$ cat config.mk
export PLATFORM = asap7
export DESIGN_NAME = apb_qch_ctrl
export DESIGN_NICKNAME = d
export VERILOG_FILES = /design/src/rtl/apb_qch_ctrl.sv
export SDC_FILE = /design/constraint.sdc
export NUM_CORES = 1
export LEC_CHECK = 0
export BUFFER_PORTS_ARGS = -buffer_cell BUFx2_ASAP7_75t_R
export CORE_ASPECT_RATIO = 1.5
export CORE_MARGIN = 1
export CORE_UTILIZATION = 60
export CORNER = TC
export CTS_BUF_LIST = BUFx16f_ASAP7_75t_R
export CTS_CLUSTER_DIAMETER = 20
export CTS_CLUSTER_SIZE = 16
export DETAILED_ROUTE_END_ITERATION = 8
export PLACE_DENSITY = 0.83
export SLEW_MARGIN = 20
export SYNTH_ARGS = -nofsm -noshare
export SYNTH_HDL_FRONTEND = slang
export SYNTH_SLANG_ARGS = --single-unit
$ cat constraint.sdc
# times in ps, capacitances in fF
create_clock -name pclk_i -period 530 [get_ports pclk_i]
set_clock_uncertainty 10 [all_clocks]
set_input_delay 53 -clock pclk_i [delete_from_list [all_inputs] [get_ports pclk_i]]
set_output_delay 53 -clock pclk_i [all_outputs]
set_load 1 [all_outputs]
$ cat src/rtl/apb_qch_ctrl.sv
// ---------------------------------------------------------------------------------------------
// apb_qch_ctrl
//
// Q-channel quiescence controller for the always-on side of an APB isolator. Requests
// quiescence on a software stop or after a programmable run of idle cycles, sequences the
// gated domain's power switch, and wakes the domain on APB activity, wake_i or software
// release. The domain boots to RUN on its own: the reset state EXIT matches the isolator,
// which holds qacceptn low during its own reset.
//
// Optional feature macro: QCH_TIMEOUT_EN
//   defined   - sticky timeout_o flags a Q-channel handshake stuck in REQ or EXIT for TO_CYC
//               cycles; to_clr_i clears it (a new timeout in the same cycle wins)
//   undefined - timeout_o is constant 0, to_clr_i is ignored, no counter is built
//
// Ports
//   pclk_i       in   clock
//   presetn_i    in   asynchronous active-low reset
//   sw_stop_i    in   level, 1 = software demands the domain stopped
//   auto_en_i    in   1 = idle-timer auto stop enabled
//   idle_thr_i   in   idle cycles required before auto stop
//   wake_i       in   level wake request from always-on logic
//   to_clr_i     in   pulse, clears timeout_o
//   qreqn_o      out  Q-channel request (0 = request quiescence)
//   qacceptn_i   in   Q-channel accept from the isolator
//   qdeny_i      in   Q-channel deny from the isolator
//   qactive_i    in   activity hint from the isolator
//   pwr_off_o    out  1 = switch off gated domain power
//   stopped_o    out  1 = state STOPPED
//   state_o      out  STOPPED=0 PWRUP=1 EXIT=2 RUN=3 REQ=4 DENIED=5
//   timeout_o    out  sticky handshake-timeout flag
// ---------------------------------------------------------------------------------------------
module apb_qch_ctrl #(
    parameter int unsigned IDLE_W  = 8,
    parameter int unsigned PWR_DLY = 4,
    parameter int unsigned TO_CYC  = 64
) (
    input  logic              pclk_i,
    input  logic              presetn_i,
    input  logic              sw_stop_i,
    input  logic              auto_en_i,
    input  logic [IDLE_W-1:0] idle_thr_i,
    input  logic              wake_i,
    input  logic              to_clr_i,
    output logic              qreqn_o,
    input  logic              qacceptn_i,
    input  logic              qdeny_i,
    input  logic              qactive_i,
    output logic              pwr_off_o,
    output logic              stopped_o,
    output logic [2:0]        state_o,
    output logic              timeout_o
);

    localparam int unsigned     DLY_W    = (PWR_DLY < 2) ? 1 : $clog2(PWR_DLY + 1);
    localparam logic [DLY_W-1:0] DLY_LAST = DLY_W'(PWR_DLY - 1);

    typedef enum logic [2:0] {
        StStopped = 3'd0,
        StPwrup   = 3'd1,
        StExit    = 3'd2,
        StRun     = 3'd3,
        StReq     = 3'd4,
        StDenied  = 3'd5
    } state_e;

    state_e              state_q, state_d;
    logic [IDLE_W-1:0]   idle_cnt_q, idle_cnt_d;
    logic [DLY_W-1:0]    dly_cnt_q, dly_cnt_d;
    logic                qreqn_q, qreqn_d;
    logic                pwr_off_q, pwr_off_d;
    logic                stopped_q, stopped_d;
    logic                stop_req, exit_req;

    assign stop_req = sw_stop_i | (auto_en_i & ~qactive_i & (idle_cnt_q >= idle_thr_i));
    assign exit_req = ~sw_stop_i & (wake_i | qactive_i | ~auto_en_i);

    // Next-state, delay counter and power-switch decode
    always_comb begin
        state_d   = state_q;
        dly_cnt_d = dly_cnt_q;
        pwr_off_d = 1'b0;
        case (state_q)
            StExit: begin
                if (qacceptn_i) state_d = StRun;
            end
            StRun: begin
                if (stop_req) state_d = StReq;
            end
            StReq: begin
                // Accept wins over a simultaneous deny; the request is never withdrawn.
                if (!qacceptn_i) begin
                    state_d   = StStopped;
                    dly_cnt_d = '0;
                end else if (qdeny_i) begin
                    state_d = StDenied;
                end
            end
            StDenied: begin
                if (!qdeny_i) state_d = StRun;
            end
            StStopped: begin
                pwr_off_d = pwr_off_q;
                if (exit_req) begin
                    // Power still on: skip the power-up wait and go straight to EXIT.
                    state_d   = pwr_off_q ? StPwrup : StExit;
                    dly_cnt_d = '0;
                    pwr_off_d = 1'b0;
                end else if (!pwr_off_q) begin
                    dly_cnt_d = dly_cnt_q + DLY_W'(1);
                    if (dly_cnt_q == DLY_LAST) pwr_off_d = 1'b1;
                end
            end
            StPwrup: begin
                if (dly_cnt_q == DLY_LAST) begin
                    state_d   = StExit;
                    dly_cnt_d = '0;
                end else begin
                    dly_cnt_d = dly_cnt_q + DLY_W'(1);
                end
            end
            default: begin
                state_d   = StExit;
                dly_cnt_d = '0;
            end
        endcase
    end

    // Request is held low from REQ until the domain is back in EXIT.
    always_comb begin
        qreqn_d   = ~((state_d == StReq) || (state_d == StStopped) || (state_d == StPwrup));
        stopped_d = (state_d == StStopped);
    end

    // Saturating idle counter, only live while running with auto stop enabled
    always_comb begin
        if (qactive_i || !auto_en_i || (state_q != StRun)) begin
            idle_cnt_d = '0;
        end else if (idle_cnt_q == {IDLE_W{1'b1}}) begin
            idle_cnt_d = idle_cnt_q;
        end else begin
            idle_cnt_d = idle_cnt_q + IDLE_W'(1);
        end
    end

    always_ff @(posedge pclk_i or negedge presetn_i) begin
        if (!presetn_i) begin
            state_q    <= StExit;
            qreqn_q    <= 1'b1;
            pwr_off_q  <= 1'b0;
            stopped_q  <= 1'b0;
            idle_cnt_q <= '0;
            dly_cnt_q  <= '0;
        end else begin
            state_q    <= state_d;
            qreqn_q    <= qreqn_d;
            pwr_off_q  <= pwr_off_d;
            stopped_q  <= stopped_d;
            idle_cnt_q <= idle_cnt_d;
            dly_cnt_q  <= dly_cnt_d;
        end
    end

    assign qreqn_o   = qreqn_q;
    assign pwr_off_o = pwr_off_q;
    assign stopped_o = stopped_q;
    assign state_o   = state_q;

`ifdef QCH_TIMEOUT_EN
    localparam int unsigned TO_W = $clog2(TO_CYC + 1);

    logic [TO_W-1:0] to_cnt_q, to_cnt_d;
    logic            timeout_q, timeout_d;
    logic            to_wait, to_hit;

    assign to_wait = (state_q == StReq) || (state_q == StExit);
    assign to_hit  = to_wait && (to_cnt_q == TO_W'(TO_CYC - 1));

    // Counter saturates at TO_CYC so a cleared flag is not re-set by the same stuck handshake.
    always_comb begin
        to_cnt_d = '0;
        if (to_wait) begin
            to_cnt_d = (to_cnt_q == TO_W'(TO_CYC)) ? to_cnt_q : to_cnt_q + TO_W'(1);
        end
        timeout_d = timeout_q;
        if (to_clr_i) timeout_d = 1'b0;
        if (to_hit)   timeout_d = 1'b1;
    end

    always_ff @(posedge pclk_i or negedge presetn_i) begin
        if (!presetn_i) begin
            to_cnt_q  <= '0;
            timeout_q <= 1'b0;
        end else begin
            to_cnt_q  <= to_cnt_d;
            timeout_q <= timeout_d;
        end
    end

    assign timeout_o = timeout_q;
`else
    logic unused_to;
    assign unused_to = to_clr_i | (TO_CYC == 32'd0);
    assign timeout_o = 1'b0;
`endif

endmodule

* Yosys cells after proc, flatten, opt, wreduce, memory -nomap -nowiden
Index checks and enable logic that the tools add are counted.
** Operators by class
- Add/subtract/negate cells :: 2
- $mul :: 0
- Divide/modulo/power cells :: 0
- $lt $le $gt $ge :: 1
- Equality and inequality tests :: 13
- Shift-type cells :: 0
- Multiplexer cells :: 20
- Bitwise gates (word level) :: 11
- Reduce and logical (&&, ||, !) cells :: 9
** Operators with widths (count)
- $mux 3 :: 11
- $pmux 3 s6 :: 1
- $mux 8 :: 2
- $pmux 3 s4 :: 1
- $eq 3x2->1 const B :: 3
- $eq 3x3->1 const B :: 3
- $add 8x1->8 const B :: 1
- $eq 8x8->1 const B :: 1
- $ge 8x8->1 :: 1
- $eq 3x1->1 const B :: 2
- $logic_not 3->1 :: 2
- $not 1->1 :: 5
- $logic_or 1x1->1 :: 4
- $mux 1 :: 4
- $ne 2x2->1 const B :: 2
- $add 3x1->3 const B :: 1
- $and 1x1->1 :: 3
- $ne 3x2->1 const B :: 1
- $ne 3x3->1 const B :: 1
- $or 1x1->1 :: 3
- $reduce_and 3->1 :: 1
- $reduce_or 3->1 :: 1
- $mux 2 :: 1
- $logic_not 1->1 :: 1
** Storage, ports and cells
- Bits in registers :: 17
- Bits in latches :: 0
- Memory bits (writable) :: 0
- Bits in read-only memories :: 0
- Input port bits :: 17
- Memories :: 0

* Longest topological paths before layout
Gate-level depths: netlist (run 1).
- Depth after elaboration :: 10
- Depth in mapped cells :: 6
- Mapped depth without buffers :: 5

* Worst setup path before layout (run 1)
No wires, ideal clock.
- Path kind :: register -> register
- From :: reg idle_cnt_q[0]
- To :: reg idle_cnt_q[5]
- Arrival time :: 249.0 ps
- Required time :: 499.7 ps
- Setup slack :: 250.7 ps
- Cell stages (with the launch flop) :: 6
- Period minus slack after synthesis :: 279.3 ps
- Path through :: DFFASRHQNx1 OR5x1 OR3x2 NOR2x2 OR3x1 AND3x2
** Between the ends
- Longest elaborated chain between the ends :: 3
- Elaborated cells on any way between the ends :: 5
** Ends and longest elaborated chain
- start: declaration :: RTL line 67 : logic [IDLE_W-1:0] idle_cnt_q, idle_cnt_d;
- start signal: assignment :: RTL line 158 : idle_cnt_q <= idle_cnt_d;
- $add 8x1->8 :: RTL line 141 : idle_cnt_d = idle_cnt_q + IDLE_W'(1);
- $mux 8 :: RTL line 138 : end else if (idle_cnt_q == {IDLE_W{1'b1}}) begin
- $mux 8 :: RTL line 136 : if (qactive_i || !auto_en_i || (state_q != StRun)) begin
Parallel ways exist; a longest one is shown, timed or not. The select of a mux whose other input is x is not followed.
A chain may end at the register's enable or synchronous reset.

* Final worst setup path (run 1)
Same ends and word-level chain as after synthesis.

==> impl_metrics.toml, run 1 <==
[outcome]
status = "completed"

[power_and_ir_drop]
p_int_w = 0.000111
p_seq_frac = 0.280
powerDensity_mw_per_mm2 = 8060
pwr-share-clk = 0.315
swShare = 0.355
combPwrFrac = 0.405
irDropWorstVdd_mv = 5.26
p_leak_nw = 15.0
p_switching_w = 0.0000612

[finish]
synthToLayoutAreaGrowth_pct = 25.0
final_util = 0.798
regArea_sq_um = 6.44
fillCellCount = 150
antenna_cells = 0
multiInputGateArea_sq_um = 9.56
nNetsFinal = 181
drive_above_1_share = 0.374

[logic_synthesis]
synth_cells = 126
synth_area_sq_um = 17.1
avgSynthCellArea_sq_um = 0.136
yosys_register_bits = 17
yosys_warnings = 1
synth-seq-area-share = 0.376
synth_cell_types = 33

[cts]
ctsRootBufferMaster = "BUFx16f"
cts_setup_buffers = 0
tritoncts = "done"
cts_buffer_depth = 2
clkSinkCount = 17
clk_latency_ps = 36
clkSlewWorstSetupHoldPaths_ps = 9
ctsHoldBuffers = 0
cts_htree_levels = 1
cts_buffers = 3
cts_resized = 0

[timing]
period_share = 0.562
finalHoldViolations = 0
whs_ps = 16.9
timing.slew.headroom = 0.750
setup_viol = 0
min_period_ps = 298
worst_pin_slew_ps = 80.2
fmax_mhz = 3360
tns_ps = 0
slew_viol_final = 0
rsz0062_at_grt = "no"

[routing]
drc_errors = 0
m2Wirelength_microns = 101
m4WireLength_microns = 23
vias = 1250
drt_iter0_drc = 16
firstDrtPassIters = 4
wire_per_inst_microns = 1.53
wl_microns = 319
routed_via_density = 5.98
m3WireLength_microns = 180
ant_nets = 0

[floorplanning]
die_h_microns = 8.54
core_sq_um = 26.8
die_w_microns = 6.36
io_pins = 24
die_area_sq_um = 54.3
start_util = 0.638
num_rows = 23

[min_path]
hold_class = "in -> async"

[grt]
grt_pass1_wl_microns = 536
grt-ovfl-total = 0
grtUsageTotal = 0.0785
grt_max_degree = 18
grt_pass1_vias = 1266

[placement]
place_congestion = 0.514
hpwl_microns = 248
port_buffers = 21

[worst_setup_path]
path_max_fanout = 7
cp-start-kind = "flop"
end_kind = "flop"
cp.required_ps = 538
worstSetupPathType = "reg -> reg"
cp_data_arrival_time_ps = 305

[flow_run]
maxCapViolations = 0
## registers in the layout (all words and copies together) (netlist names)
name and count:
state_o 3, stopped_o 1, idle_cnt_q 8, dly_cnt_q 3
qreqn_o 1, pwr_off_o 1
## metrics by stage
step | power, W | cells | worst slack (ps) | area (sq um)
floorplan | 0.000106 | 142 | 251 | 17.8
global placement | 0.000116 | 205 | 238 | 20.4
detailed placement | 0.000118 | 205 | 234 | 20.4
CTS | 0.000173 | 209 | 232 | 21.4
global route | 0.000178 | 209 | 226 | 21.4
finish | 0.000173 | 209 | 232 | 21.4
## cells in the final DEF, fill, tap and decap left out, drive strengths merged
master / instances
NAND2: 7
BUF: 24
OR4: 4
XOR2: 4
NAND3: 2
OA22: 2
TIEHI: 17
INV: 17
XNOR2: 2
TIELO: 1
MAJ: 1
NOR3: 1
AO21: 7
AOI21: 3
OAI21: 2
AND4: 4
OR3: 7
AND3: 7
AO22: 2
OR5: 1
NOR2: 4
AOI211: 1
OA211: 3
AND2: 6
OR2: 4
DFFASRHQN: 17
OA21: 8
AO31: 2
AO32: 3
## power by group through the flow
stage	clock network [W]	registers (W)	logic (W)
6_report	0.0000544	0.0000483	0.0000698
5_1_grt	0.0000559	0.0000490	0.0000732
3_5_place_dp	0	0.0000487	0.0000690
3_3_place_gp	0	0.0000484	0.0000678
4_1_cts	0.0000550	0.0000482	0.0000697
2_1_floorplan	0	0.0000410	0.0000646
## logic make-up after synthesis
| logic type | synth area share |
|---|---|
| AO/OA/AOI/OAI | 0.228 |
| flip-flops | 0.376 |
| AND/OR/NAND/NOR | 0.267 |
| XOR/XNOR | 0.0562 |
| adder cells (fa/ha/maj) | 0.00767 |
| other | 0.00511 |
| buffers and inverters | 0.0596 |
## layout make-up
class | count | share of cell area
repair buffers | 21 | 0.0715
well taps | 46 | 0.0627
multi-input cells | 87 | 0.447
clock buffers | 3 | 0.0450
flip-flops and latches | 17 | 0.301
tie cells | 18 | 0.0368
clock inverters | 1 | 0.00204
inverters | 16 | 0.0341
## cell usage after synthesis
master	count	area (sq um)
AO21x1	7	0.612
AND4x1	4	0.408
OR2x2	4	0.350
OA21x2	8	0.816
AO32x1	3	0.350
INVx2	2	0.117
AO22x1	2	0.262
OR5x1	1	0.117
AND3x2	1	0.102
AND3x1	6	0.525
AND2x2	6	0.525
AOI21x1	3	0.350
NOR3x1	1	0.160
NAND2x1	7	0.612
OR3x1	6	0.525
DFFASRHQNx1	17	6.44
NOR2x2	1	0.146
OR3x2	1	0.102
OR4x1	4	0.408
OAI21x1	2	0.233
OA22x2	2	0.292
TIEHIx1	1	0.0437
MAJx2	1	0.131
XNOR2x2	2	0.321
NAND3x1	2	0.321
AOI211x1	1	0.175
NOR2x1	3	0.262
AO31x2	2	0.467
OA211x2	3	0.350
BUFx2	4	0.292
INVx1	14	0.612
XOR2x2	4	0.642
TIELOx1	1	0.0437
## per-layer routing
metal | GRT usage | vias up | share of wire
M1 | - | 497 | -
M6 | 0 | 0 | 0
M5 | 0.0387 | 0 | 0.041
M4 | 0.0213 | 11 | 0.072
M3 | 0.180 | 68 | 0.56
M2 | 0.140 | 674 | 0.32
M7 | 0 | - | 0
## critical path: stages, from the launching register on
cell and delay, ps:
DFFASRHQNx1 82, OR5x1 69, OR3x2 48, NOR2x2 20, OR3x1 22, AND3x2 27
## final timing paths
check / startpoint / endpoint / slack, ps / depth (start not counted)
setup / recovery: idle_cnt_q[0] / idle_cnt_q[5] / 232 / 5
max in group asynchronous: presetn_i / state_o[1] / 451 / 1
setup reg to reg: idle_cnt_q[0] / idle_cnt_q[5] / 232 / 5
hold / removal: presetn_i / stopped_o / 17 / 1
min in group pclk_i: sw_stop_i / state_o[1] / 46 / 3
hold reg to reg: dly_cnt_q[1] / dly_cnt_q[1] / 67 / 2
Power figures use the tool's default switching activity.
==> run 2: changes to the inputs <==
--- a/config.mk
+++ b/config.mk
@@ -8,13 +8,13 @@
 export BUFFER_PORTS_ARGS = -buffer_cell BUFx2_ASAP7_75t_R
 export CORE_ASPECT_RATIO = 1.5
 export CORE_MARGIN = 1
-export CORE_UTILIZATION = 60
+export CORE_UTILIZATION = 50
 export CORNER = TC
 export CTS_BUF_LIST = BUFx16f_ASAP7_75t_R
 export CTS_CLUSTER_DIAMETER = 20
 export CTS_CLUSTER_SIZE = 16
 export DETAILED_ROUTE_END_ITERATION = 8
-export PLACE_DENSITY = 0.83
+export PLACE_DENSITY = 0.74
 export SLEW_MARGIN = 20
 export SYNTH_ARGS = -nofsm -noshare
 export SYNTH_HDL_FRONTEND = slang
==> constraint.sdc (replaced) <==
# times in ps, capacitances in fF
create_clock -name pclk_i -period 260 [get_ports pclk_i]
set_clock_uncertainty 10 [all_clocks]
set_input_delay 26 -clock pclk_i [delete_from_list [all_inputs] [get_ports pclk_i]]
set_output_delay 26 -clock pclk_i [all_outputs]
set_load 1 [all_outputs]
==> run 2 against run 1 <==
Effect of this change:
- register-to-register slack lost 230 ps
- first-iteration DRC count grew 38%
- via count grew 7.2%
- combinational power grew 120%
- largest power group unchanged
- highest routed layer unchanged
- critical path type unchanged
==> impl_metrics.toml, run 2 (synthesized netlist as in run 1, its figures left out) <==
[routing]
routed_via_density = 5.83
m4WireLength_microns = 30
drc_errors = 0
drt_iter0_drc = 22
dr.max_layer_used = "M5"
wire_per_inst_microns = 1.41
m3WireLength_microns = 189
wl_microns = 325
firstDrtPassIters = 3
vias = 1340
ant_nets = 0
m2Wirelength_microns = 94

[grt]
grt_pass1_wl_microns = 567
grtUsageTotal = 0.0722
grt_pass1_vias = 1368
grt-ovfl-total = 0
grt_max_degree = 18

[cts]
clk_latency_ps = 36
clkSinkCount = 17
ctsRootBufferMaster = "BUFx16f"
cts_buffers = 3
tritoncts = "done"
cts_htree_levels = 1
cts_buffer_depth = 2
clkSlewWorstSetupHoldPaths_ps = 9

[finish]
largest_register_ffs = 8
regMostFlops = "idle_cnt_q"
mostFrequentLayoutCells = "22 x BUFx2, 17 x DFFASRHQNx1, 17 x TIEHIx1"
drive_above_1_share = 0.433
synthToLayoutAreaGrowth_pct = 33.7
antenna_cells = 0
nNetsFinal = 196
mostFrequentLayoutCell = "BUFx2"

[timing]
finalHoldViolations = 0
timing.slew.headroom = 0.751
rsz0062_at_grt = "yes"
period_share = 0.999
setup_viol = 0
fmax_mhz = 3850
worst_pin_slew_ps = 79.8
slew_viol_final = 0
min_period_ps = 260
tns_ps = 0

[floorplanning]
start_util = 0.519
num_rows = 26
core_sq_um = 33.0
die_w_microns = 6.78
die_area_sq_um = 62.1
die_h_microns = 9.17
io_pins = 24

[worst_setup_path]
worstSetupPathType = "reg -> reg"
cpMaxStageDelayCell = "DFFASRHQNx1"
end_kind = "flop"
worst-path-buf-inv = 0
cp_slowest_stage_delay_ps = 70
cp_data_arrival_time_ps = 267
path_cells = "OR5x1, OR3x2, NOR2x2, OR3x1, AND3x2"
cp-start-kind = "flop"
path_max_fanout = 4
cp.required_ps = 267
crit_family = "simple AND/OR/NAND/NOR gates"

[power_and_ir_drop]
powerDensity_mw_per_mm2 = 15700
pwr-share-clk = 0.309
total_power_w = 0.000359
swShare = 0.352
irDropWorstVdd_mv = 7.31
p_int_w = 0.000233
p_switching_w = 0.000126
p_seq_frac = 0.254
combPwrFrac = 0.437
p_leak_nw = 17.9

[flow_run]
maxCapViolations = 0

[placement]
port_buffers = 21
place_congestion = 0.496
hpwl_microns = 273

[outcome]
status = "completed"

[min_path]
hold_class = "in -> async"
==> run 2: power by group through the flow <==
stage | clock [W] | combinational (W) | sequential, W
6_report | 0.000111 | 0.000157 | 0.0000913
3_3_place_gp | 0 | 0.000154 | 0.0000919
3_5_place_dp | 0 | 0.000155 | 0.0000921
4_1_cts | 0.000112 | 0.000157 | 0.0000911
5_1_grt | 0.000114 | 0.000165 | 0.0000927
2_1_floorplan | 0 | 0.000132 | 0.0000836
==> run 2: metrics by stage <==
step           worst slack (ps)  cells  area, sq um   util  hold WS, ps
3_3_place_gp             -0.796    224         21.7  0.658         27.9
4_1_cts                   0.128    230         22.9  0.694         5.99
5_1_grt                   -5.57    230         22.9  0.694         6.89
6_report                  0.363    230         22.9  0.694         5.62
2_1_floorplan             -13.7    142         17.8      -        -10.7
3_5_place_dp              -2.61    224         21.7  0.658         28.4
==> run 2: final timing paths <==
kind                          startpoint            end  slack, ps  cells after the start
min reg2reg                 dly_cnt_q[1]   dly_cnt_q[1]         67                      2
min in group pclk_i            sw_stop_i     state_o[1]         19                      3
min                            presetn_i  idle_cnt_q[7]          6                      2
max in group asynchronous      presetn_i        qreqn_o        193                      2
max                        idle_cnt_q[4]  idle_cnt_q[5]        0.4                      5
max reg2reg                idle_cnt_q[4]  idle_cnt_q[5]        0.4                      5
==> run 2: area by class of cell <==
type,count,area [sq um]
sequential,17,6.44
fill,185,10.1
clock inverter,1,0.0437
tap,52,1.52
clock buffer,3,0.962
tie,18,0.787
multi-input combinational,87,9.58
timing repair buffer,36,2.83
inverter,16,0.729
==> run 2: routing by layer <==
layer | vias to the layer above | track usage
M6 | 0 | 0
M2 | 720 | 0.132
M5 | 0 | 0.0224
M1 | 527 | -
M7 | - | 0
M4 | 13 | 0.0256
M3 | 80 | 0.165
==> run 2: timing repair <==
action	in CTS	in global routing
pin swaps	0	2
setup buffers	1	0
hold buffers	1	0
hold endpoints to repair	16	0
setup endpoints to repair	1	6
gates resized for setup	0	1
==> run 3: changes to the inputs <==
--- a/config.mk
+++ b/config.mk
@@ -6,8 +6,9 @@
 export NUM_CORES = 1
 export LEC_CHECK = 0
 export BUFFER_PORTS_ARGS = -buffer_cell BUFx2_ASAP7_75t_R
+export CAP_MARGIN = 20
 export CORE_ASPECT_RATIO = 1.5
-export CORE_MARGIN = 1
+export CORE_MARGIN = 1.2
 export CORE_UTILIZATION = 50
 export CORNER = TC
 export CTS_BUF_LIST = BUFx16f_ASAP7_75t_R
==> run 3 against run 2 <==
Effect of this change:
- critical path depth unchanged
- first-iteration DRC count is 9.1% lower
- setup slack gained 0.61 ps
- global-route usage decreased by 0.70 points
- sequential share of layout area down 0.53 points
- largest cell class unchanged
==> impl_metrics.toml, run 3 (synthesized netlist as in run 1, its figures left out) <==
[worst_setup_path]
worst-path-buf-inv = 0
cp_data_arrival_time_ps = 267
path_max_fanout = 5
cp.required_ps = 267
r2r-start = "idle_cnt_q[4]"
r2r_cells = 5
cp-start-kind = "flop"
crit_family = "simple AND/OR/NAND/NOR gates"
path_cells = "OR5x1, OR3x2, NOR2x2, OR3x1, AND3x2"
cpMaxStageDelayCell = "DFFASRHQNx1"
cp_slowest_stage_delay_ps = 69
worstSetupPathType = "reg -> reg"
worstReg2RegEnd = "idle_cnt_q[5]"
worst-r2r-setup-slack_ps = 1
end_kind = "flop"

[floorplanning]
start_util = 0.540
die_w_microns = 7.18
core_sq_um = 31.7
die_area_sq_um = 68.7
num_rows = 25
io_pins = 24
die_h_microns = 9.57

[finish]
antenna_cells = 0
drive_above_1_share = 0.448
nNetsFinal = 201
synthToLayoutAreaGrowth_pct = 36.3
mostFrequentLayoutCells = "22 x BUFx2, 18 x BUFx3, 17 x DFFASRHQNx1, 17 x TIEHIx1, 15 x INVx1"
fillCellCount = 189
largest_register_ffs = 8
regMostFlops = "idle_cnt_q"
mostFrequentLayoutCell = "BUFx2"
final_util = 0.736

[power_and_ir_drop]
p_int_w = 0.000239
p_leak_nw = 18.9
powerDensity_mw_per_mm2 = 15700
pwr-share-clk = 0.306
total_power_w = 0.000366
p_seq_frac = 0.248
irDropWorstVdd_mv = 8.39
swShare = 0.347
p_switching_w = 0.000127
combPwrFrac = 0.447

[timing]
setup_viol = 0
worst_pin_slew_ps = 79.3
timing.slew.headroom = 0.752
finalHoldViolations = 0
fmax_mhz = 3860
min_period_ps = 259
rsz0062_at_grt = "yes"
slew_viol_final = 0
period_share = 0.996

[routing]
drc_errors = 0
vias = 1337
drt_iter0_drc = 20
firstDrtPassIters = 2
routed_via_density = 5.74
dr.max_layer_used = "M5"
wire_per_inst_microns = 1.43
m4WireLength_microns = 23
ant_nets = 0
wl_microns = 334
m2Wirelength_microns = 115
m3WireLength_microns = 182

[cts]
clkSinkCount = 17
cts_buffer_depth = 2
cts_buffers = 3
clk_latency_ps = 36
ctsRootBufferMaster = "BUFx16f"
tritoncts = "done"
clkSlewWorstSetupHoldPaths_ps = 9
cts_htree_levels = 1

[outcome]
status = "completed"

[grt]
grt_max_degree = 18
grtUsageTotal = 0.0652
grt_pass1_vias = 1337
grt_pass1_wl_microns = 583
grt-ovfl-total = 0

[placement]
hpwl_microns = 272
port_buffers = 21
place_congestion = 0.497

[flow_run]
maxCapViolations = 0

[min_path]
hold_class = "in -> async"
-- run 3: what timing repair did --
item | in CTS | in global routing
resized for setup | 0 | 1
pin swaps | 1 | 2
setup buffers | 2 | 3
hold buffers | 1 | 0
hold endpoints to repair | 15 | 0
gates cloned | 0 | 0
endpoints found under the setup margin | 1 | 4
-- run 3: area by class of cell --
| class | count | area, sq um | share of cell area |
|---|---|---|---|
| clock buffer | 3 | 0.962 | 0.0413 |
| clock inverter | 1 | 0.0437 | 0.00188 |
| inverter | 16 | 0.729 | 0.0313 |
| multi-input combinational | 87 | 9.58 | 0.411 |
| sequential | 17 | 6.44 | 0.276 |
| tap | 50 | 1.46 | 0.0625 |
| tie | 18 | 0.787 | 0.0338 |
| timing repair buffer | 41 | 3.32 | 0.143 |
-- run 3: how the worst max path moves through the flow --
stage	from	end	slack, ps	depth (start not counted)
floorplan	idle_cnt_q[3]	idle_cnt_q[5]	-14	5
global placement	idle_cnt_q[4]	idle_cnt_q[5]	-1	5
detailed placement	idle_cnt_q[4]	idle_cnt_q[5]	-2	5
CTS	idle_cnt_q[3]	idle_cnt_q[5]	0.02	5
global route	idle_cnt_q[4]	idle_cnt_q[5]	-5	5
finish	idle_cnt_q[4]	idle_cnt_q[5]	1	5
-- run 3: per-stage QoR --
stage / instance area, sq um / hold slack [ps] / setup slack, ps / setup TNS [ps] / std cells
CTS: 23.1 / 6.90 / 0.0201 / 0 / 230
global placement: 21.8 / 28.8 / -0.980 / -1.96 / 223
finish: 23.3 / 5.49 / 0.972 / 0 / 233
detailed placement: 21.8 / 29.4 / -2.32 / -4.61 / 223
floorplan: 17.8 / -10.7 / -13.7 / -25.5 / 142
global route: 23.3 / 6.34 / -5.35 / -6.55 / 233
-- run 3: layer usage --
metal	GRT usage	vias to the layer above
M7	0	-
M2	0.124	725
M1	-	537
M6	0	0
M3	0.147	61
M4	0.0211	14
M5	0.0216	0
-- run 3: power by group through the flow --
stage / logic [W] / clock network (W) / registers (W)
floorplan: 0.000132 / 0 / 0.0000836
finish: 0.000163 / 0.000112 / 0.0000905
detailed placement: 0.000161 / 0 / 0.0000921
global placement: 0.000160 / 0 / 0.0000917
global route: 0.000171 / 0.000116 / 0.0000917
CTS: 0.000162 / 0.000112 / 0.0000911
-- run 3: worst reg2reg max path: stages (launching register included) --
cell         delay [ps]
DFFASRHQNx1          69
OR5x1                54
OR3x2                44
NOR2x2               18
OR3x1                19
AND3x2               27
